Note: the PDK is modified. The flow below ran on IHP SG13G2 with a modified .lib file, in which the cells' delays, pin capacitances and power were randomly rescaled. The results are therefore not those of the original IHP SG13G2. The other PDK files (.lef, .gds, wire RC) are unchanged.

--- src/rtl/fetch_stage_if.sv ---
// ---------------------------------------------------------------------------
// fetch_stage_if : instruction-memory request/response bus  | rev 1.0
// ---------------------------------------------------------------------------
`default_nettype none

interface fetch_stage_if;
  logic        imem_req;
  logic [31:0] imem_addr;
  logic        imem_ready;
  logic [31:0] imem_rdata;

  modport master (output imem_req, output imem_addr, input imem_ready, input imem_rdata);
  modport slave  (input imem_req, input imem_addr, output imem_ready, output imem_rdata);
endinterface

`default_nettype wire

--- src/rtl/fetch_stage.sv ---
// ---------------------------------------------------------------------------
// fetch_stage : IF stage with one-entry skid buffer and redirect drain  | rev 1.0
// ---------------------------------------------------------------------------
`default_nettype none

module fetch_stage #(
  parameter logic [31:0] RESET_PC  = 32'h0000_0000,
  parameter logic [31:0] NOP_INSTR = 32'h0000_0013
) (
  input  wire logic        clk,
  input  wire logic        rst_n,
  input  wire logic        PCWrite,
  input  wire logic        IF_ID_Write,
  input  wire logic        branch_taken,
  input  wire logic [31:0] branch_target,
  fetch_stage_if.master    imem,
  output      logic [31:0] IF_ID_pc,
  output      logic [31:0] IF_ID_instr,
  output      logic        IF_ID_valid
);

  typedef enum logic [1:0] {
    ST_REQ   = 2'd0,
    ST_HOLD  = 2'd1,
    ST_DRAIN = 2'd2
  } state_t;

  state_t      state_q, state_d;
  logic        req_q, req_d;
  logic [31:0] pc_q, pc_d;
  logic [31:0] req_addr_q, req_addr_d;
  logic [31:0] skid_pc_q, skid_pc_d;
  logic [31:0] skid_instr_q, skid_instr_d;
  logic [31:0] if_pc_q, if_pc_d;
  logic [31:0] if_instr_q, if_instr_d;
  logic        if_valid_q, if_valid_d;

  logic        adv;
  logic [31:0] tgt;
  logic [1:0]  unused_tgt_lsb;

  assign adv            = PCWrite & IF_ID_Write;
  assign tgt            = {branch_target[31:2], 2'b00};
  assign unused_tgt_lsb = branch_target[1:0];

  always_comb begin
    state_d      = state_q;
    pc_d         = pc_q;
    req_addr_d   = req_addr_q;
    skid_pc_d    = skid_pc_q;
    skid_instr_d = skid_instr_q;
    if_pc_d      = if_pc_q;
    if_instr_d   = if_instr_q;
    if_valid_d   = if_valid_q;

    case (state_q)
      ST_REQ: begin
        if (branch_taken) begin
          if_valid_d = 1'b0;
          if_instr_d = NOP_INSTR;
          pc_d       = tgt;
          // Without a response the old request must finish before re-issuing
          if (imem.imem_ready) req_addr_d = tgt;
          else                 state_d    = ST_DRAIN;
        end else if (imem.imem_ready) begin
          if (adv) begin
            if_pc_d    = req_addr_q;
            if_instr_d = imem.imem_rdata;
            if_valid_d = 1'b1;
            pc_d       = req_addr_q + 32'd4;
            req_addr_d = req_addr_q + 32'd4;
          end else begin
            skid_pc_d    = req_addr_q;
            skid_instr_d = imem.imem_rdata;
            state_d      = ST_HOLD;
          end
        end else if (IF_ID_Write) begin
          if_valid_d = 1'b0;
          if_instr_d = NOP_INSTR;
        end
      end

      ST_HOLD: begin
        if (branch_taken) begin
          if_valid_d = 1'b0;
          if_instr_d = NOP_INSTR;
          pc_d       = tgt;
          req_addr_d = tgt;
          state_d    = ST_REQ;
        end else if (adv) begin
          if_pc_d    = skid_pc_q;
          if_instr_d = skid_instr_q;
          if_valid_d = 1'b1;
          pc_d       = skid_pc_q + 32'd4;
          req_addr_d = skid_pc_q + 32'd4;
          state_d    = ST_REQ;
        end
      end

      ST_DRAIN: begin
        if (branch_taken) begin
          if_valid_d = 1'b0;
          if_instr_d = NOP_INSTR;
          pc_d       = tgt;
        end else if (imem.imem_ready) begin
          req_addr_d = pc_q;
          state_d    = ST_REQ;
        end
      end

      default: state_d = ST_REQ;
    endcase

    req_d = (state_d != ST_HOLD);
  end

  always_ff @(posedge clk or negedge rst_n) begin
    if (!rst_n) begin
      state_q      <= ST_REQ;
      req_q        <= 1'b1;
      pc_q         <= RESET_PC;
      req_addr_q   <= RESET_PC;
      skid_pc_q    <= 32'd0;
      skid_instr_q <= 32'd0;
      if_pc_q      <= 32'd0;
      if_instr_q   <= NOP_INSTR;
      if_valid_q   <= 1'b0;
    end else begin
      state_q      <= state_d;
      req_q        <= req_d;
      pc_q         <= pc_d;
      req_addr_q   <= req_addr_d;
      skid_pc_q    <= skid_pc_d;
      skid_instr_q <= skid_instr_d;
      if_pc_q      <= if_pc_d;
      if_instr_q   <= if_instr_d;
      if_valid_q   <= if_valid_d;
    end
  end

  assign imem.imem_req  = req_q;
  assign imem.imem_addr = req_addr_q;
  assign IF_ID_pc       = if_pc_q;
  assign IF_ID_instr    = if_instr_q;
  assign IF_ID_valid    = if_valid_q;

endmodule

`default_nettype wire
--- src/flat_wrapper.sv ---
// flat-port wrapper written by rule: the top's interface ports become plain ports
module fetch_stage_flat 
#(
  parameter logic [31:0] RESET_PC  = 32'h0000_0000,
  parameter logic [31:0] NOP_INSTR = 32'h0000_0013
)
  (clk, rst_n, PCWrite, IF_ID_Write, branch_taken, branch_target, IF_ID_pc, IF_ID_instr, IF_ID_valid, imem_imem_req, imem_imem_addr, imem_imem_ready, imem_imem_rdata);
  fetch_stage_if imem_i ();
  input  wire logic clk;
  input  wire logic rst_n;
  input  wire logic PCWrite;
  input  wire logic IF_ID_Write;
  input  wire logic branch_taken;
  input  wire logic [31:0] branch_target;
  output      logic [31:0] IF_ID_pc;
  output      logic [31:0] IF_ID_instr;
  output      logic IF_ID_valid;
  output wire logic [$bits(imem_i.imem_req)-1:0] imem_imem_req;
  output wire logic [$bits(imem_i.imem_addr)-1:0] imem_imem_addr;
  input wire logic [$bits(imem_i.imem_ready)-1:0] imem_imem_ready;
  input wire logic [$bits(imem_i.imem_rdata)-1:0] imem_imem_rdata;
  assign imem_imem_req = imem_i.imem_req;
  assign imem_imem_addr = imem_i.imem_addr;
  assign imem_i.imem_ready = imem_imem_ready;
  assign imem_i.imem_rdata = imem_imem_rdata;
  fetch_stage #(.RESET_PC(RESET_PC), .NOP_INSTR(NOP_INSTR)) u_core (.clk(clk), .rst_n(rst_n), .PCWrite(PCWrite), .IF_ID_Write(IF_ID_Write), .branch_taken(branch_taken), .branch_target(branch_target), .imem(imem_i), .IF_ID_pc(IF_ID_pc), .IF_ID_instr(IF_ID_instr), .IF_ID_valid(IF_ID_valid));
endmodule
--- config.mk ---
export PLATFORM = ihp-sg13g2
export DESIGN_NAME = fetch_stage_flat
export DESIGN_NICKNAME = d
export VERILOG_FILES = /design/src/rtl/fetch_stage_if.sv /design/src/rtl/fetch_stage.sv /design/src/flat_wrapper.sv
export SDC_FILE = /design/constraint.sdc
export NUM_CORES = 1
export LEC_CHECK = 0
export ABC_AREA = 1
export BUFFER_PORTS_ARGS = -buffer_cell sg13g2_buf_1
export CAP_MARGIN = 10
export CORE_MARGIN = 24
export CORE_UTILIZATION = 50
export CTS_CLUSTER_SIZE = 7
export DETAILED_ROUTE_END_ITERATION = 10
export LIB_FILES = /design/modified/sg13g2_stdcell_typ_1p20V_25C.lib
export MAX_ROUTING_LAYER = Metal4
export PLACE_DENSITY_LB_ADDON = 0.08
export SETUP_SLACK_MARGIN = 0.1
export SYNTH_ARGS = -nofsm -noshare
export SYNTH_HDL_FRONTEND = slang
export SYNTH_SLANG_ARGS = --single-unit
--- constraint.sdc ---
create_clock -name clk -period 8.28 [get_ports clk]
set_clock_uncertainty 0.2 [all_clocks]
set_input_delay 0 -clock clk [delete_from_list [all_inputs] [get_ports clk]]
set_output_delay 0 -clock clk [all_outputs]
set_load 0.005 [all_outputs]
--- ihp-sg13g2_excerpts/config.mk ---
# Excerpt of ihp-sg13g2/config.mk
# A value set with ?= is a default, which the design's own settings replace.
export DONT_USE_CELLS += \
sg13g2_lgcp_1 \
sg13g2_sighold \
sg13g2_slgcp_1 \
sg13g2_dfrbp_2
export CORE_MARGIN ?= 17.5
export PLACE_DENSITY ?= 0.65
export MIN_ROUTING_LAYER    ?= Metal2
export MAX_ROUTING_LAYER    ?= Metal5
--- ihp-sg13g2_excerpts/tech.lef ---
# Excerpt of ihp-sg13g2/lef/sg13g2_tech.lef
LAYER Metal1
  TYPE ROUTING ;
  DIRECTION HORIZONTAL ;
  PITCH 0.42 ;
  WIDTH 0.16 ;
END Metal1
LAYER Metal2
  TYPE ROUTING ;
  DIRECTION VERTICAL ;
  PITCH 0.48 ;
  WIDTH 0.20 ;
END Metal2
LAYER Metal3
  TYPE ROUTING ;
  DIRECTION HORIZONTAL ;
  PITCH 0.42 ;
  WIDTH 0.20 ;
END Metal3
LAYER Metal4
  TYPE ROUTING ;
  DIRECTION VERTICAL ;
  PITCH 0.48 ;
  WIDTH 0.20 ;
END Metal4
LAYER Metal5
  TYPE ROUTING ;
  DIRECTION HORIZONTAL ;
  PITCH 0.42 ;
  WIDTH 0.20 ;
END Metal5
# Excerpt of ihp-sg13g2/lef/sg13g2_stdcell.lef
SITE CoreSite
  CLASS CORE ;
  SIZE 0.48 BY 3.78 ;
END CoreSite
--- ihp-sg13g2_excerpts/setRC.tcl ---
# Excerpt of ihp-sg13g2/setRC.tcl
# Resistance in kohm and capacitance in pF, per um of wire. Final timing uses extracted values instead.
set_layer_rc -layer Metal2 -resistance 2.53519E-03 -capacitance 1.69121E-04
set_layer_rc -layer Metal3 -resistance 1.54329E-03 -capacitance 1.82832E-04
set_layer_rc -layer Metal4 -resistance 6.31424E-04 -capacitance 1.66454E-04
set_layer_rc -layer Metal5 -resistance 6.84051E-04 -capacitance 8.57431E-05
set_wire_rc -signal -resistance 2.07259E-03 -capacitance 1.73072E-04
set_wire_rc -clock -resistance 2.48603E-03 -capacitance 1.44812E-04
--- ihp-sg13g2_excerpts/modified/cells.lib ---
/* Modified .lib (not the original IHP SG13G2 values) */
/* Excerpt of the modified library that the flow read. It holds, for a selection of cell families,
   the type with the most instances after synthesis of the first run. It also covers part of the
   worst setup path after layout of the first run. Delay tables are given for some arcs of that
   path, cut to the rows and columns near its slews and loads. Where several tables fit an arc's
   edges, the slowest sets its delay; tables that set no delay on this path are left out. Further
   tables are examples, with their first few index points only. Other cells, attributes and tables
   are omitted. */
/* /design/modified/sg13g2_stdcell_typ_1p20V_25C.lib (modified) */
library (sg13g2_stdcell_typ_1p20V_25C) {
  delay_model : table_lookup;
  capacitive_load_unit (1,pf);
  leakage_power_unit : "1pW";
  time_unit : "1ns";
  voltage_unit : "1V";
  nom_voltage : 1.2;
  power_lut_template (POWER_7x7ds1) {
    variable_1 : input_transition_time;
    variable_2 : total_output_net_capacitance;
  }
  lu_table_template (TIMING_DELAY_7x7ds1) {
    variable_1 : input_net_transition;
    variable_2 : total_output_net_capacitance;
  }
  power_lut_template (passive_POWER_7x1ds1) {
    variable_1 : input_transition_time;
  }
  cell (sg13g2_a21oi_1) {
    area : 9.072;
    cell_leakage_power : 98.4502;
    pin (Y) {
      direction : "output";
      function : "!((A1*A2)+B1)";
      timing () {
        related_pin : "A1";
        timing_sense : negative_unate;
        timing_type : combinational;
        cell_rise (TIMING_DELAY_7x7ds1) {
          index_1 ("0.0186, 0.0966");
          index_2 ("0.001, 0.0234");
          values ( \
            "0.0713035, 0.271629", \
            "0.110425, 0.320966" \
          );
        }
      }
      internal_power () {
        related_pin : "B1";
        rise_power (POWER_7x7ds1) {
          index_1 ("0.0186, 0.0966");
          index_2 ("0.001, 0.0234");
          values ( \
            "0.00189611, 0.00227442", \
            "0.00184585, 0.00206401" \
          );
        }
      }
    }
    pin (A1) {
      direction : "input";
      capacitance : 0.00253169;
      rise_capacitance : 0.00250817;
      fall_capacitance : 0.00255521;
    }
    pin (A2) {
      direction : "input";
      capacitance : 0.00256157;
      rise_capacitance : 0.00260049;
      fall_capacitance : 0.00252265;
    }
    pin (B1) {
      direction : "input";
      capacitance : 0.00241776;
      rise_capacitance : 0.00247699;
      fall_capacitance : 0.00235854;
    }
  }
  cell (sg13g2_buf_1) {
    area : 7.2576;
    cell_leakage_power : 71.7061;
    pin (X) {
      direction : "output";
      function : "A";
      timing () {
        related_pin : "A";
        timing_sense : positive_unate;
        timing_type : combinational;
        cell_rise (TIMING_DELAY_7x7ds1) {
          index_1 ("0.0966, 0.174, 0.3294, 0.6408");
          index_2 ("0.001, 0.0234, 0.039, 0.0648");
          values ( \
            "0.131099, 0.23578, 0.304742, 0.41821", \
            "0.163985, 0.269831, 0.338662, 0.452321", \
            "0.209995, 0.320272, 0.388974, 0.502119", \
            "0.271848, 0.393433, 0.461545, 0.574546" \
          );
        }
        cell_fall (TIMING_DELAY_7x7ds1) {
          index_1 ("0.0186, 0.0966");
          index_2 ("0.001, 0.0234");
          values ( \
            "0.0832633, 0.170468", \
            "0.13506, 0.224575" \
          );
        }
      }
    }
    pin (A) {
      direction : "input";
      capacitance : 0.00192388;
      rise_capacitance : 0.00194882;
      fall_capacitance : 0.00189894;
    }
  }
  cell (sg13g2_dfrbpq_1) {
    area : 48.9888;
    cell_leakage_power : 347.151;
    pin (Q) {
      direction : "output";
      function : "IQ";
      timing () {
        related_pin : "CLK";
        timing_sense : non_unate;
        timing_type : rising_edge;
        cell_rise (TIMING_DELAY_7x7ds1) {
          index_1 ("0.0186, 0.0966, 0.174");
          index_2 ("0.001, 0.0234");
          values ( \
            "0.192264, 0.272514", \
            "0.238476, 0.319433", \
            "0.270049, 0.350857" \
          );
        }
      }
    }
    pin (CLK) {
      direction : "input";
      capacitance : 0.00249271;
      rise_capacitance : 0.00267242;
      fall_capacitance : 0.00228306;
      internal_power () {
        rise_power (passive_POWER_7x1ds1) {
          index_1 ("0.0186, 0.0966");
          values ( \
            "0.00773276, 0.00746235" \
          );
        }
      }
    }
    pin (D) {
      direction : "input";
      capacitance : 0.00127766;
      rise_capacitance : 0.00126858;
      fall_capacitance : 0.00128675;
    }
    pin (RESET_B) {
      direction : "input";
      capacitance : 0.00457799;
      rise_capacitance : 0.00458693;
      fall_capacitance : 0.00457054;
    }
    ff (IQ,IQN) {
      clear : "RESET_B'";
      clocked_on : "CLK";
      next_state : "D";
    }
  }
  cell (sg13g2_dlygate4sd3_1) {
    area : 16.3296;
    pin (X) {
      direction : "output";
      function : "A";
      timing () {
        related_pin : "A";
        timing_sense : positive_unate;
        timing_type : combinational;
        cell_rise (TIMING_DELAY_7x7ds1) {
          index_1 ("0.0186, 0.0966");
          index_2 ("0.001, 0.0234");
          values ( \
            "0.545181, 0.668269", \
            "0.609357, 0.732505" \
          );
        }
        cell_fall (TIMING_DELAY_7x7ds1) {
          index_1 ("0.0186, 0.0966, 0.174");
          index_2 ("0.001, 0.0234, 0.039");
          values ( \
            "0.567109, 0.690542, 0.752911", \
            "0.635279, 0.758673, 0.820225", \
            "0.692384, 0.815879, 0.87835" \
          );
        }
      }
    }
    pin (A) {
      direction : "input";
      capacitance : 0.00127649;
      rise_capacitance : 0.00126069;
      fall_capacitance : 0.0012923;
    }
  }
  cell (sg13g2_inv_1) {
    area : 5.4432;
    cell_leakage_power : 52.2927;
    pin (Y) {
      direction : "output";
      function : "!(A)";
      timing () {
        related_pin : "A";
        timing_sense : negative_unate;
        timing_type : combinational;
        cell_rise (TIMING_DELAY_7x7ds1) {
          index_1 ("0.0186, 0.0966, 0.174");
          index_2 ("0.001, 0.0234");
          values ( \
            "0.0222099, 0.0916887", \
            "0.0430201, 0.137569", \
            "0.053416, 0.173912" \
          );
        }
      }
    }
    pin (A) {
      direction : "input";
      capacitance : 0.00240866;
      rise_capacitance : 0.00245213;
      fall_capacitance : 0.0023652;
    }
  }
  cell (sg13g2_mux2_1) {
    area : 18.144;
    cell_leakage_power : 110.853;
    pin (X) {
      direction : "output";
      function : "(!S*A0)+(S*A1)";
      timing () {
        related_pin : "S";
        timing_sense : negative_unate;
        timing_type : combinational;
        when : "(A0 * !A1)";
        cell_fall (TIMING_DELAY_7x7ds1) {
          index_1 ("0.174, 0.3294, 0.6408");
          index_2 ("0.001, 0.0234, 0.039");
          values ( \
            "0.289899, 0.38873, 0.443327", \
            "0.335673, 0.434644, 0.489092", \
            "0.402626, 0.501633, 0.556223" \
          );
        }
      }
    }
    pin (A0) {
      direction : "input";
      capacitance : 0.00280836;
      rise_capacitance : 0.00285124;
      fall_capacitance : 0.00276546;
    }
    pin (A1) {
      direction : "input";
      capacitance : 0.00291346;
      rise_capacitance : 0.00295617;
      fall_capacitance : 0.00287074;
    }
    pin (S) {
      direction : "input";
      capacitance : 0.00510081;
      rise_capacitance : 0.00514756;
      fall_capacitance : 0.00505407;
    }
  }
  cell (sg13g2_nand2_1) {
    area : 7.2576;
    cell_leakage_power : 56.0595;
    pin (Y) {
      direction : "output";
      function : "!(A*B)";
      timing () {
        related_pin : "A";
        timing_sense : negative_unate;
        timing_type : combinational;
        cell_fall (TIMING_DELAY_7x7ds1) {
          index_1 ("0.0966, 0.174");
          index_2 ("0.001, 0.0234");
          values ( \
            "0.0598123, 0.187127", \
            "0.0743232, 0.227354" \
          );
        }
      }
    }
    pin (A) {
      direction : "input";
      capacitance : 0.00259734;
      rise_capacitance : 0.00263488;
      fall_capacitance : 0.0025598;
    }
    pin (B) {
      direction : "input";
      capacitance : 0.00268031;
      rise_capacitance : 0.00278643;
      fall_capacitance : 0.00257418;
    }
  }
  cell (sg13g2_nor2_1) {
    area : 7.2576;
    cell_leakage_power : 41.4618;
    pin (Y) {
      direction : "output";
      function : "!(A+B)";
      internal_power () {
        related_pin : "B";
        rise_power (POWER_7x7ds1) {
          index_1 ("0.0186, 0.0966");
          index_2 ("0.001, 0.0234");
          values ( \
            "0.00109499, 0.00129979", \
            "0.00105409, 0.00117563" \
          );
        }
      }
    }
    pin (A) {
      direction : "input";
      capacitance : 0.00325353;
      rise_capacitance : 0.00322303;
      fall_capacitance : 0.00328402;
    }
    pin (B) {
      direction : "input";
      capacitance : 0.00312339;
      rise_capacitance : 0.00320226;
      fall_capacitance : 0.00304451;
    }
  }
  cell (sg13g2_nor3_1) {
    area : 9.072;
    pin (Y) {
      direction : "output";
      function : "!(A+B+C)";
      timing () {
        related_pin : "C";
        timing_sense : negative_unate;
        timing_type : combinational;
        cell_rise (TIMING_DELAY_7x7ds1) {
          index_1 ("0.0966, 0.174, 0.3294");
          index_2 ("0.0234, 0.039");
          values ( \
            "0.273907, 0.405571", \
            "0.303021, 0.434385", \
            "0.360443, 0.496041" \
          );
        }
      }
    }
    pin (A) {
      direction : "input";
      capacitance : 0.00322175;
      rise_capacitance : 0.00317804;
      fall_capacitance : 0.00326545;
    }
    pin (B) {
      direction : "input";
      capacitance : 0.00323382;
      rise_capacitance : 0.00322354;
      fall_capacitance : 0.00324411;
    }
    pin (C) {
      direction : "input";
      capacitance : 0.00310167;
      rise_capacitance : 0.00318451;
      fall_capacitance : 0.00301883;
    }
  }
  cell (sg13g2_o21ai_1) {
    area : 9.072;
    cell_leakage_power : 110.177;
    pin (Y) {
      direction : "output";
      function : "!((A1+A2)*B1)";
      timing () {
        related_pin : "A1";
        timing_sense : negative_unate;
        timing_type : combinational;
        cell_rise (TIMING_DELAY_7x7ds1) {
          index_1 ("0.0186, 0.0966, 0.174");
          index_2 ("0.001, 0.0234, 0.039");
          values ( \
            "0.0848887, 0.284006, 0.42035", \
            "0.121092, 0.325161, 0.461863", \
            "0.144633, 0.360382, 0.497585" \
          );
        }
      }
    }
    pin (A1) {
      direction : "input";
      capacitance : 0.00438302;
      rise_capacitance : 0.00450343;
      fall_capacitance : 0.0042626;
    }
    pin (A2) {
      direction : "input";
      capacitance : 0.00434278;
      rise_capacitance : 0.0045858;
      fall_capacitance : 0.00409976;
    }
    pin (B1) {
      direction : "input";
      capacitance : 0.00417252;
      rise_capacitance : 0.00428951;
      fall_capacitance : 0.00405553;
    }
  }
  cell (sg13g2_xnor2_1) {
    area : 14.5152;
    cell_leakage_power : 103.227;
    pin (Y) {
      direction : "output";
      function : "!(A^B)";
      timing () {
        related_pin : "A";
        timing_sense : non_unate;
        timing_type : combinational;
        cell_rise (TIMING_DELAY_7x7ds1) {
          index_1 ("0.0186, 0.0966, 0.174");
          index_2 ("0.001, 0.0234");
          values ( \
            "0.0777864, 0.266573", \
            "0.117171, 0.312574", \
            "0.141637, 0.352305" \
          );
        }
      }
    }
    pin (A) {
      direction : "input";
      capacitance : 0.00601532;
      rise_capacitance : 0.00605083;
      fall_capacitance : 0.0059798;
    }
    pin (B) {
      direction : "input";
      capacitance : 0.00544449;
      rise_capacitance : 0.00546728;
      fall_capacitance : 0.0054217;
    }
  }
}
Results with the modified .lib:
Use of the excerpt's cells after synthesis of the first run
{ "synth_cells_by_type": {"columns": ["lib_cell", "count", "area_um2"], "rows": [
  ["dfrbpq_1", 196, 9601.8],
  ["nor2_1", 160, 1161.2],
  ["a21oi_1", 137, 1242.9],
  ["inv_1", 136, 740.3],
  ["nand2_1", 109, 791.1],
  ["o21ai_1", 83, 753.0],
  ["buf_1", 76, 551.6],
  ["nor3_1", 36, 326.6],
  ["mux2_1", 29, 526.2],
  ["xnor2_1", 6, 87.1],
  ["other types (18)", 205, 2317.3],
  ["total", 1173, 18098.9]
]} }

Cell delays on the worst setup path of the routed design of the first run
Extracted parasitics: loads include the wires, and delays are computed at the effective capacitance, not at the whole load.
{ "layout_launch": {"kind": "input to register", "input_arrival_ns": 0.0000} }
{ "layout_path_arcs": {"columns": ["lib_cell", "pins", "edge_in_out", "input_wire_delay_ns", "in_slew_ns", "fanout", "load_cap_pF", "cell_delay_ns", "out_arrival_ns"], "rows": [
  ["dlygate4sd3_1", "A->X", "fall->fall", 0.0001, 0.0002, 1, 0.0048, 0.5718, 0.5719],
  ["buf_1", "A->X", "fall->fall", 0.0001, 0.0660, 2, 0.0149, 0.1696, 0.7417],
  ["nand2_1", "A->Y", "fall->rise", 0.0003, 0.0873, 1, 0.0019, 0.0503, 0.7922],
  ["dlygate4sd3_1", "A->X", "rise->rise", 0.0000, 0.0370, 3, 0.0138, 0.6306, 1.4228],
  ["nand2_1", "A->Y", "rise->fall", 0.0002, 0.1178, 3, 0.0092, 0.1127, 1.5357],
  ["dlygate4sd3_1", "A->X", "fall->fall", 0.0001, 0.0872, 2, 0.0112, 0.6834, 2.2192],
  ["nor3_1", "C->Y", "fall->rise", 0.0001, 0.0969, 8, 0.0389, 0.4044, 2.6236],
  ["buf_1", "A->X", "rise->rise", 0.0005, 0.4843, 7, 0.0465, 0.4573, 3.0815],
  ["buf_1", "A->X", "rise->rise", 0.0004, 0.3093, 6, 0.0345, 0.3623, 3.4441],
  ["buf_1", "A->X", "rise->rise", 0.0003, 0.2327, 7, 0.0407, 0.3646, 3.8090],
  ["buf_1", "A->X", "rise->rise", 0.0009, 0.2709, 7, 0.0456, 0.3985, 4.2085],
  ["mux2_1", "S->X", "rise->fall", 0.0006, 0.3021, 1, 0.0051, 0.3458, 4.5549]
]} }
{ "layout_path_end": {"t_arrival_ns": 4.5550, "t_required_ns": 8.5294, "slack_ns": 3.9744} }

Results with the modified .lib:
==> results of run 1 <==
==> area by class of cell <==
| class | count | share of cell area (%) |
|---|---|---|
| flip-flops and latches | 196 | 43.1 |
| multi-input cells | 757 | 31.8 |
| repair buffers | 365 | 14.8 |
| clock buffers | 49 | 6.75 |
| inverters | 138 | 3.41 |
| clock inverters | 4 | 0.0978 |
==> worst paths after layout <==
check | startpoint | to | slack, ps | depth (start not counted)
worst max-delay path | IF_ID_Write | u_core.skid_instr_q[9] | 3970 | 12
worst min-delay path | imem_imem_rdata[0] | u_core.skid_instr_q[0] | 70 | 4
worst min register to register | u_core.pc_q[29] | u_core.pc_q[29] | 160 | 2
worst max register to register | u_core.state_q[1] | u_core.skid_instr_q[9] | 4370 | 9
max in group asynchronous | rst_n | u_core.skid_pc_q[19] | 5480 | 8
min in group asynchronous | rst_n | u_core.IF_ID_instr[28] | 170 | 2
==> through the flow <==
stage / worst slack (ps) / util (%)
floorplan: 5470 / -
global placement: 4870 / 55.6
detailed placement: 4840 / 55.6
CTS: 4000 / 63.3
global route: 3670 / 63.3
finish: 3970 / 63.3
==> synth_stat cells <==
cell type	number	area, sq um
dfrbpq_1	196	9600
nor2_1	160	1160
a21oi_1	137	1240
inv_1	136	740
nand2_1	109	791
a22oi_1	88	955
o21ai_1	83	753
buf_1	76	552
nor3_1	36	327
mux2_1	29	526
nand3_1	27	245
a221oi_1	12	174
nor3_2	12	196
nand2b_1	11	99.8
nor2b_1	11	99.8
nor2_2	10	109
nand2_2	9	98.0
a21o_1	8	102
xnor2_1	6	87.1
nor2b_2	4	50.8
buf_8	3	70.8
buf_4	2	29.0
nand4_1	2	21.8
xor2_1	2	29.0
buf_2	1	9.07
inv_2	1	7.26
inv_4	1	10.9
nor4_1	1	10.9
==> logic make-up after synthesis <==
kind of cell | after synthesis | synth area share (%)
muxes | 29 | 2.91
AOI/OAI and AO/OA | 328 | 17.8
DFF | 196 | 53.1
buffers and inverters | 220 | 7.84
xor gates and xnor gates | 8 | 0.642
and+or+nand+nor | 392 | 17.7
==> worst max-delay path: stages <==
cell and delay [ps]:
dlygate4sd3_1 570, buf_1 170, nand2_1 50, dlygate4sd3_1 630
nand2_1 110, dlygate4sd3_1 680, nor3_1 400, buf_1 460
buf_1 360, buf_1 360, buf_1 400, mux2_1 350
==> per-layer routing <==
layer	part of all wire (%)	track usage [%]	wire length [microns]
Metal4	1.7	0.0906	682
Metal3	45	14.7	17700
Metal2	53	22.2	20700
Metal5	0	-	0
==> power breakdown <==
group / internal [uW] / switching, uW
clock network: 566 / 265
logic: 196 / 313
registers: 1160 / 124
total: 1920 / 701
==> registers in the layout, summed over array words and instances, names as in the netlist <==
| name | count |
|---|---|
| u_core.state_q | 2 |
| u_core.IF_ID_valid | 1 |
| u_core.imem.imem_req | 1 |
| u_core.skid_pc_q | 32 |
| u_core.IF_ID_instr | 32 |
| u_core.IF_ID_pc | 32 |
| u_core.pc_q | 32 |
| u_core.imem.imem_addr | 32 |
| u_core.skid_instr_q | 32 |
==> repair_timing <==
action / CTS / global route
hold buffers: 72 / 0
endpoints found under the hold margin: 156 / 0
setup buffers: 0 / 0
==> reports/results.ini, run 1 <==
[drt]
avgRoutedWirePerCell_microns=25.9
routed_via_density=5.93
drc=0
routed_wirelength_mm=39.0
drt_iter0_drc=484
vias=8944
ant_nets=0
drt_first_pass_iters=4

[finish]
diodes=0
fillers=1810
multi_input_area_sq_mm=0.00708
area.growth.synth_to_final_pct=23.0
drive_gt1_share_pct=5.70
final_common_cell=buf_1
fin_area_sq_mm=0.0223
register_area_sq_mm=0.00960
instances_no_fill=1509
layout_common_cells=buf_1, dfrbpq_1, nor2_1
finalNetCount=1577

[clock_network]
numCtsBuffers=49
insertion_delay_ps=610
clock-root-buffer=buf_8
clk_pin_slew_worst_paths_ps=50
cts_buffer_depth=3
cts_tree=built
post_cts_resized=0
clkSinkCount=196
h-tree-depth=5

[timing]
whs_ps=74.5
worst_pin_slew_ps=696
fin_tns_setup_ps=0
hold_viol_final=0
relSlewSlack_pct=72.2
fmax_mhz=232
period_share_pct=52.0
finalSetupViolCount=0
grt_setup_unrepaired=false
report.final.slew_viol_count=0
period_minus_slack_ps=4310
drv_fanout=1

[global_routing]
grt_first_pass_wirelength_mm=61.4
antenna_found_initial=0
grt_max_degree=17
grt-ovfl-total=0
grt.total_usage_pct=12.5
grt_pass1_vias=9390

[yosys]
syn_nets=1243
synth_seq_cells=196
netlist_area_sq_mm=0.0181
yosysUniqueCellTypes=28
synthCells=1173
synth.avg_cell_area_sq_um=15.4
yosys_warnings=1
synth_seq_area_share_pct=53.1

[worst_setup_path]
cp_max_fo=8
crit_arrival_ps=4550
path_class=input port to flip-flop
end_kind=flip-flop
startpoint_type=input port
cp.required_ps=8530

[placement]
hpwl_mm=30.1
gp_congestion=0.651
placed_cells=1384
placed_area_sq_mm=0.0196
port_buffers=165

[min_path]
hp-class=input port to flip-flop

[floorplan]
row_count=49
well_tap_count=0
pin_count=168
core_area_sq_mm=0.0352
initial_utilization_pct=51.4
die_area_sq_mm=0.0568
die_h_microns=238
die_w_microns=238

[power_and_ir_drop]
leakage_uw=0.582
p_per_area_mw_per_mm2=118
totalPowerFinal_uw=2620
max-vdd-ir-drop_uv=2430

[job]
maxCapViolCount=0

[run_status]
violations=max-fanout violations
status=finished with violations

No activity file was read; power rests on OpenSTA's default activity.
==> inputs of run 2 (changes only) <==
==> constraint.sdc (replaced) <==
create_clock -name clk -period 4 [get_ports clk]
set_clock_uncertainty 0.2 [all_clocks]
set_input_delay 0 -clock clk [delete_from_list [all_inputs] [get_ports clk]]
set_output_delay 0 -clock clk [all_outputs]
set_load 0.005 [all_outputs]
Results with the modified .lib:
==> run 2 against run 1 <==
Net effect:
- the flow still finishes with violations (max-fanout violations)
- clock power grew 110%
- combinational power rose by 110%
- core utilization about the same
- sequential share of layout area about the same
- first-iteration DRC count up 5.0%
- final cell count grew 0.20%
- critical path depth up 8
- global-route usage rose by 0.22 points
- critical path type is now flip-flop to flip-flop
- critical endpoint is now u_core.pc_q[30]
- highest routed layer unchanged
==> reports/results.ini, run 2 (synthesized netlist as in run 1, its figures left out) <==
[clock_network]
post_cts_resized=0  ; unchanged
clkSinkCount=196  ; unchanged
cts_buffer_depth=3  ; unchanged
clk_pin_slew_worst_paths_ps=40  ; about the same
hold_buffers=69  ; -4.2%
cts_tree=built
numCtsBuffers=49  ; unchanged
cts_setup_buffers=0  ; unchanged
h-tree-depth=5  ; unchanged
insertion_delay_ps=590  ; -20 ps
clock-root-buffer=buf_8

[finish]
diodes=0  ; unchanged
layout_common_cells=buf_1, dfrbpq_1, nor2_1
final_core_util_pct=63.3  ; about the same
final_common_cell=buf_1
area.growth.synth_to_final_pct=23.0  ; about the same
finalNetCount=1580  ; +0.19%
drive_gt1_share_pct=5.95  ; +0.25 points
instances_no_fill=1512  ; +0.20%
fillers=1797  ; -0.72%

[drt]
wl_metal4_mm=1.08  ; +58%
drc=0  ; unchanged
drt_first_pass_iters=5  ; +1
top_layer=Metal4
metal2_length_mm=20.4  ; -1.5%
routed_via_density=6.05  ; +2.1%
avgRoutedWirePerCell_microns=26.3  ; +1.5%
ant_nets=0  ; unchanged
metal3_length_mm=18.3  ; +3.3%
drt_iter0_drc=508  ; +5.0%
vias=9150  ; +2.3%
routed_wirelength_mm=39.7  ; +1.7%

[timing]
period_share_pct=84.6
fmax_mhz=295
relSlewSlack_pct=58.2  ; -14 points
report.final.slew_viol_count=0  ; unchanged
grt_setup_unrepaired=false
hold_viol_final=0  ; unchanged
worst_pin_slew_ps=1050  ; +353 ps
finalSetupViolCount=0  ; unchanged
drv_fanout=1  ; unchanged
fin_tns_setup_ps=0  ; unchanged
period_minus_slack_ps=3380

[power_and_ir_drop]
clkPwrFrac_pct=31.5  ; -0.2 points
pwr-share-comb_pct=19.5  ; about the same
power_frac_seq_pct=48.9  ; about the same
p_int_uw=3980  ; +110%
leakage_uw=0.582  ; about the same
p_sw_share_pct=26.8  ; +0.11 points
power_switching_uw=1460  ; +110%
max-vdd-ir-drop_uv=5380  ; +120%
p_per_area_mw_per_mm2=244  ; +110%

[run_status]
status=finished with violations
violations=max-fanout violations

[worst_setup_path]
crit_arrival_ps=3630  ; -920 ps
end_kind=flip-flop
cp_max_fo=6  ; -2
startpoint_type=flip-flop
cp.required_ps=4250  ; -4280 ps
path_class=flip-flop to flip-flop

[floorplan]
well_tap_count=0  ; unchanged
row_count=49  ; unchanged
pin_count=168  ; unchanged
initial_utilization_pct=51.4  ; unchanged
core_area_sq_mm=0.0352  ; unchanged
die_area_sq_mm=0.0568  ; unchanged
die_h_microns=238  ; unchanged
die_w_microns=238  ; unchanged

[global_routing]
grt-ovfl-total=0  ; unchanged
grt_pass1_vias=9448  ; +0.62%
grt_first_pass_wirelength_mm=62.7  ; +2.1%
antenna_found_initial=0  ; unchanged
grt.total_usage_pct=12.7  ; +0.22 points
grt_max_degree=17  ; unchanged

[placement]
hpwl_mm=30.7  ; +1.9%
port_buffers=165  ; unchanged
gp_congestion=0.646  ; -0.78%
placed_cells=1390  ; +0.43%

[min_path]
hp-class=input port to flip-flop

[job]
maxCapViolCount=0  ; unchanged

[run 2: cell type report]
type | count | area [sq um] | share of cell area (%)
inverters | 138 | 758 | 3.41
clock buffers | 49 | 1500 | 6.75
flip-flops and latches | 196 | 9600 | 43.1
repair buffers | 368 | 3300 | 14.8
multi-input cells | 757 | 7080 | 31.8
clock inverters | 4 | 21.8 | 0.0978
[run 2: layer usage]
layer,vias to the layer above,global-route usage [%]
Metal1,4771,-
Metal2,4220,22.1
Metal3,159,15.3
Metal4,0,0.106
Metal5,-,-
[run 2: power groups by stage]
stage          sequential, uW  combinational [uW]  clock (uW)
2_1_floorplan            2600                 637           0
3_3_place_gp             2680                1010           0
3_5_place_dp             2680                1030           0
4_1_cts                  2660                1080        1730
5_1_grt                  2710                1230        1820
6_report                 2660                1060        1710
[run 2: through the flow]
stage | setup slack, ps | power, uW | area, sq um | hold WS [ps]
after floorplan | 1190 | 3240 | 18100 | -80.7
after global placement | 725 | 3690 | 19600 | 47.2
after detailed placement | 651 | 3710 | 19600 | 53.0
after CTS | 633 | 5480 | 22300 | 53.3
after global routing | 254 | 5770 | 22300 | 42.4
final | 615 | 5430 | 22300 | 72.8
[run 2: worst max-delay path: stages, from the launching register on]
cell,delay [ps]
dfrbpq_1,320
nand2_2,130
nor3_2,100
nand3_1,200
nor3_2,200
nand4_1,240
nor3_2,150
nand3_1,210
nor3_2,130
nand3_1,200
nor3_2,110
nand3_1,190
nor3_2,180
nand3_1,220
nor3_1,130
nor3_1,70
nor2b_1,80
nor2b_2,50
nor2b_2,70
nor2b_2,40
nor2b_1,40
[run 2: path summary, 6_finish.rpt]
| kind | from | end | slack (ps) | depth (start not counted) |
|---|---|---|---|---|
| max in group asynchronous | rst_n | u_core.imem.imem_addr[21] | 1870 | 6 |
| hold / removal | imem_imem_rdata[0] | u_core.skid_instr_q[0] | 70 | 4 |
| setup reg to reg | u_core.imem.imem_addr[2] | u_core.pc_q[30] | 620 | 20 |
| min in group asynchronous | rst_n | u_core.IF_ID_instr[29] | 180 | 2 |
| hold reg to reg | u_core.pc_q[31] | u_core.pc_q[31] | 160 | 2 |
| setup / recovery | u_core.imem.imem_addr[2] | u_core.pc_q[30] | 620 | 20 |
==> inputs of run 3 (changes only) <==
==> constraint.sdc (replaced) <==
create_clock -name clk -period 3.3 [get_ports clk]
set_clock_uncertainty 0.2 [all_clocks]
set_input_delay 0 -clock clk [delete_from_list [all_inputs] [get_ports clk]]
set_output_delay 0 -clock clk [all_outputs]
set_load 0.005 [all_outputs]
Results with the modified .lib:
==> run 3 against run 2 <==
Net effect:
- the run still ends with max-fanout violations unresolved
- core utilization up 0.93 points
- clock power up 22%
- sequential share of layout area down 0.59 points
- non-clock buffer count up 38
- critical path depth down 3
- largest cell class unchanged
- largest power group unchanged
- sequential power up 21%
- combinational power up 25%
- final area up 1.5%
- register-to-register slack worse by 480 ps
- via count up 0.23%
- first-iteration DRC count down 9.8%
==> reports/results.ini, run 3 (synthesized netlist as in run 1, its figures left out) <==
[timing]
whs_ps=68.7  ; -4.10 ps
period_minus_slack_ps=3170  ; -218 ps
hold_viol_final=0  ; unchanged
period_share_pct=95.9  ; +11 points
fmax_mhz=316  ; +6.9%
worst_pin_slew_ps=529  ; -521 ps
worst_slack_ps=134  ; -482 ps
report.final.slew_viol_count=0  ; unchanged
finalSetupViolCount=0  ; unchanged
grt_setup_unrepaired=true
drv_fanout=1  ; unchanged
relSlewSlack_pct=78.9  ; +21 points

[drt]
routed_via_density=5.92  ; -2.2%
vias=9171  ; +0.23%
drt_iter0_drc=458  ; -9.8%
wl_metal4_microns=732  ; -32%
metal2_length_mm=21.4  ; +5.0%
routed_wirelength_mm=40.7  ; +2.6%
drt_first_pass_iters=5  ; unchanged
avgRoutedWirePerCell_microns=26.3  ; about the same
ant_nets=0  ; unchanged
metal3_length_mm=18.6  ; +1.9%
top_layer=Metal4
drc=0  ; unchanged

[clock_network]
clk_pin_slew_worst_paths_ps=50  ; about the same
cts_tree=built
insertion_delay_ps=600  ; about the same
cts_buffer_depth=3  ; unchanged
clock-root-buffer=buf_8
numCtsBuffers=49  ; unchanged
h-tree-depth=5  ; unchanged
clkSinkCount=196  ; unchanged

[floorplan]
die_h_microns=238  ; unchanged
core_area_sq_mm=0.0352  ; unchanged
well_tap_count=0  ; unchanged
die_w_microns=238  ; unchanged
pin_count=168  ; unchanged
initial_utilization_pct=51.4  ; unchanged
die_area_sq_mm=0.0568  ; unchanged
row_count=49  ; unchanged

[job]
maxCapViolCount=0  ; unchanged

[worst_setup_path]
r2r_cells=17  ; -15%
critical_path.top_delay_family=simple AND/OR/NAND/NOR gates
cp.required_ps=3560  ; -690 ps
critPathMaxStageDelay_ps=260  ; -60 ps
path_cells=nand2_2 -> nor3_2 -> nand3_1 -> nor3_2 -> nand4_1 -> nor3_2 -> nand3_1 -> nor3_2 -> nand3_1 -> nor3_2 -> nand3_1 -> nor3_2 -> nand3_1 -> a21oi_1 -> nor3_1 -> nor3_1 -> nor2_1
rr_startpoint=u_core.imem.imem_addr[2]
path_class=flip-flop to flip-flop
crit_arrival_ps=3430  ; -200 ps
startpoint_type=flip-flop
ff2ff_setup_slack_ps=130  ; -480 ps
r2r-end=u_core.pc_q[28]
crit_slowest_cell=nand3_1
end_kind=flip-flop
cp.depth=17  ; -15%
cp_max_fo=4  ; -2
path_buf_inv=0  ; unchanged
cp_common_cell=nor3_2

[finish]
area.growth.synth_to_final_pct=24.8
final_common_cell=buf_1
finalNetCount=1618  ; +2.4%
layout_common_cells=buf_1, dfrbpq_1, nor2_1
fin_area_sq_mm=0.0226  ; +1.5%
instances_no_fill=1550  ; +2.5%
diodes=0  ; unchanged
drive_gt1_share_pct=6.45  ; +0.50 points

[min_path]
holdPathEnd=u_core.skid_instr_q[0]
hp-class=input port to flip-flop
hp-start=imem_imem_rdata[0]
hold_depth=4  ; unchanged

[power_and_ir_drop]
p_int_uw=4840  ; +22%
p_sw_share_pct=27.0  ; +0.18 points
power_frac_seq_pct=48.6  ; -0.3 points
clkPwrFrac_pct=31.4  ; about the same
max-vdd-ir-drop_uv=5080  ; -5.7%
leakage_uw=0.570  ; -2.1%
power_switching_uw=1790  ; +23%
pwr-share-comb_pct=20.0  ; +0.5 points
p_per_area_mw_per_mm2=293  ; +20%
totalPowerFinal_uw=6630  ; +22%

[run_status]
violations=max-fanout violations
status=finished with violations

[placement]
hpwl_mm=31.4  ; +2.4%
placed_area_sq_mm=0.0197  ; +0.45%
port_buffers=165  ; unchanged
gp_congestion=0.644  ; -0.28%
dp_worst_setup_slack_ps=163  ; -487 ps
placed_cells=1403  ; +0.94%

[global_routing]
grt.total_usage_pct=13.0  ; +0.25 points
grt_pass1_vias=9508  ; +0.64%
grt_first_pass_wirelength_mm=63.8  ; +1.8%
antenna_found_initial=0  ; unchanged
grt_max_degree=17  ; unchanged
grt-ovfl-total=0  ; unchanged

## run 3: worst reg2reg max path, stage by stage (launching register included)
cell and delay, ps:
dfrbpq_1 240, nand2_2 90, nor3_2 90, nand3_1 190, nor3_2 120, nand4_1 210, nor3_2 170, nand3_1 210
nor3_2 120, nand3_1 170, nor3_2 110, nand3_1 190, nor3_2 180, nand3_1 260, a21oi_1 220, nor3_1 100
nor3_1 120, nor2_1 50
## run 3: per-stage QoR
stage               TNS, ps  util [%]
detailed placement        0      56.0
floorplan                 0         -
finish                    0      64.2
global placement          0      56.0
global route           -708      64.2
CTS                       0      63.6
## run 3: how the worst max path moves through the flow
stage                                   startpoint                   endpoint
after global placement    u_core.imem.imem_addr[4]            u_core.pc_q[30]
after CTS                 u_core.imem.imem_addr[4]  u_core.imem.imem_addr[30]
after global routing      u_core.imem.imem_addr[3]  u_core.imem.imem_addr[30]
after detailed placement  u_core.imem.imem_addr[4]  u_core.imem.imem_addr[30]
after floorplan                u_core.skid_pc_q[2]  u_core.imem.imem_addr[30]
final                     u_core.imem.imem_addr[2]            u_core.pc_q[28]
## run 3: power groups by stage
stage | clock [uW] | sequential [uW] | combinational [uW]
6_report | 2080 | 3220 | 1330
2_1_floorplan | 0 | 3150 | 772
5_1_grt | 2200 | 3290 | 1540
3_5_place_dp | 0 | 3250 | 1270
4_1_cts | 2110 | 3220 | 1330
3_3_place_gp | 0 | 3240 | 1250
## run 3: cell type report
type / instances / area (sq um)
clock buffers: 49 / 1500
clock inverters: 4 / 21.8
fillers: 1809 / 12600
inverters: 138 / 762
multi-input cells: 757 / 7120
flip-flops and latches: 196 / 9610
repair buffers: 406 / 3590
## run 3: what timing repair did
item,4_1_cts,5_1_grt
hold endpoints to repair,142,0
setup buffers,0,24
hold buffers,70,0
setup endpoints to repair,0,34
resized for setup,0,13
## run 3: routing by layer
| layer | vias up | GRT usage (%) |
|---|---|---|
| Metal5 | - | - |
| Metal4 | 0 | 0.00755 |
| Metal3 | 134 | 15.6 |
| Metal2 | 4195 | 22.6 |
| Metal1 | 4842 | - |
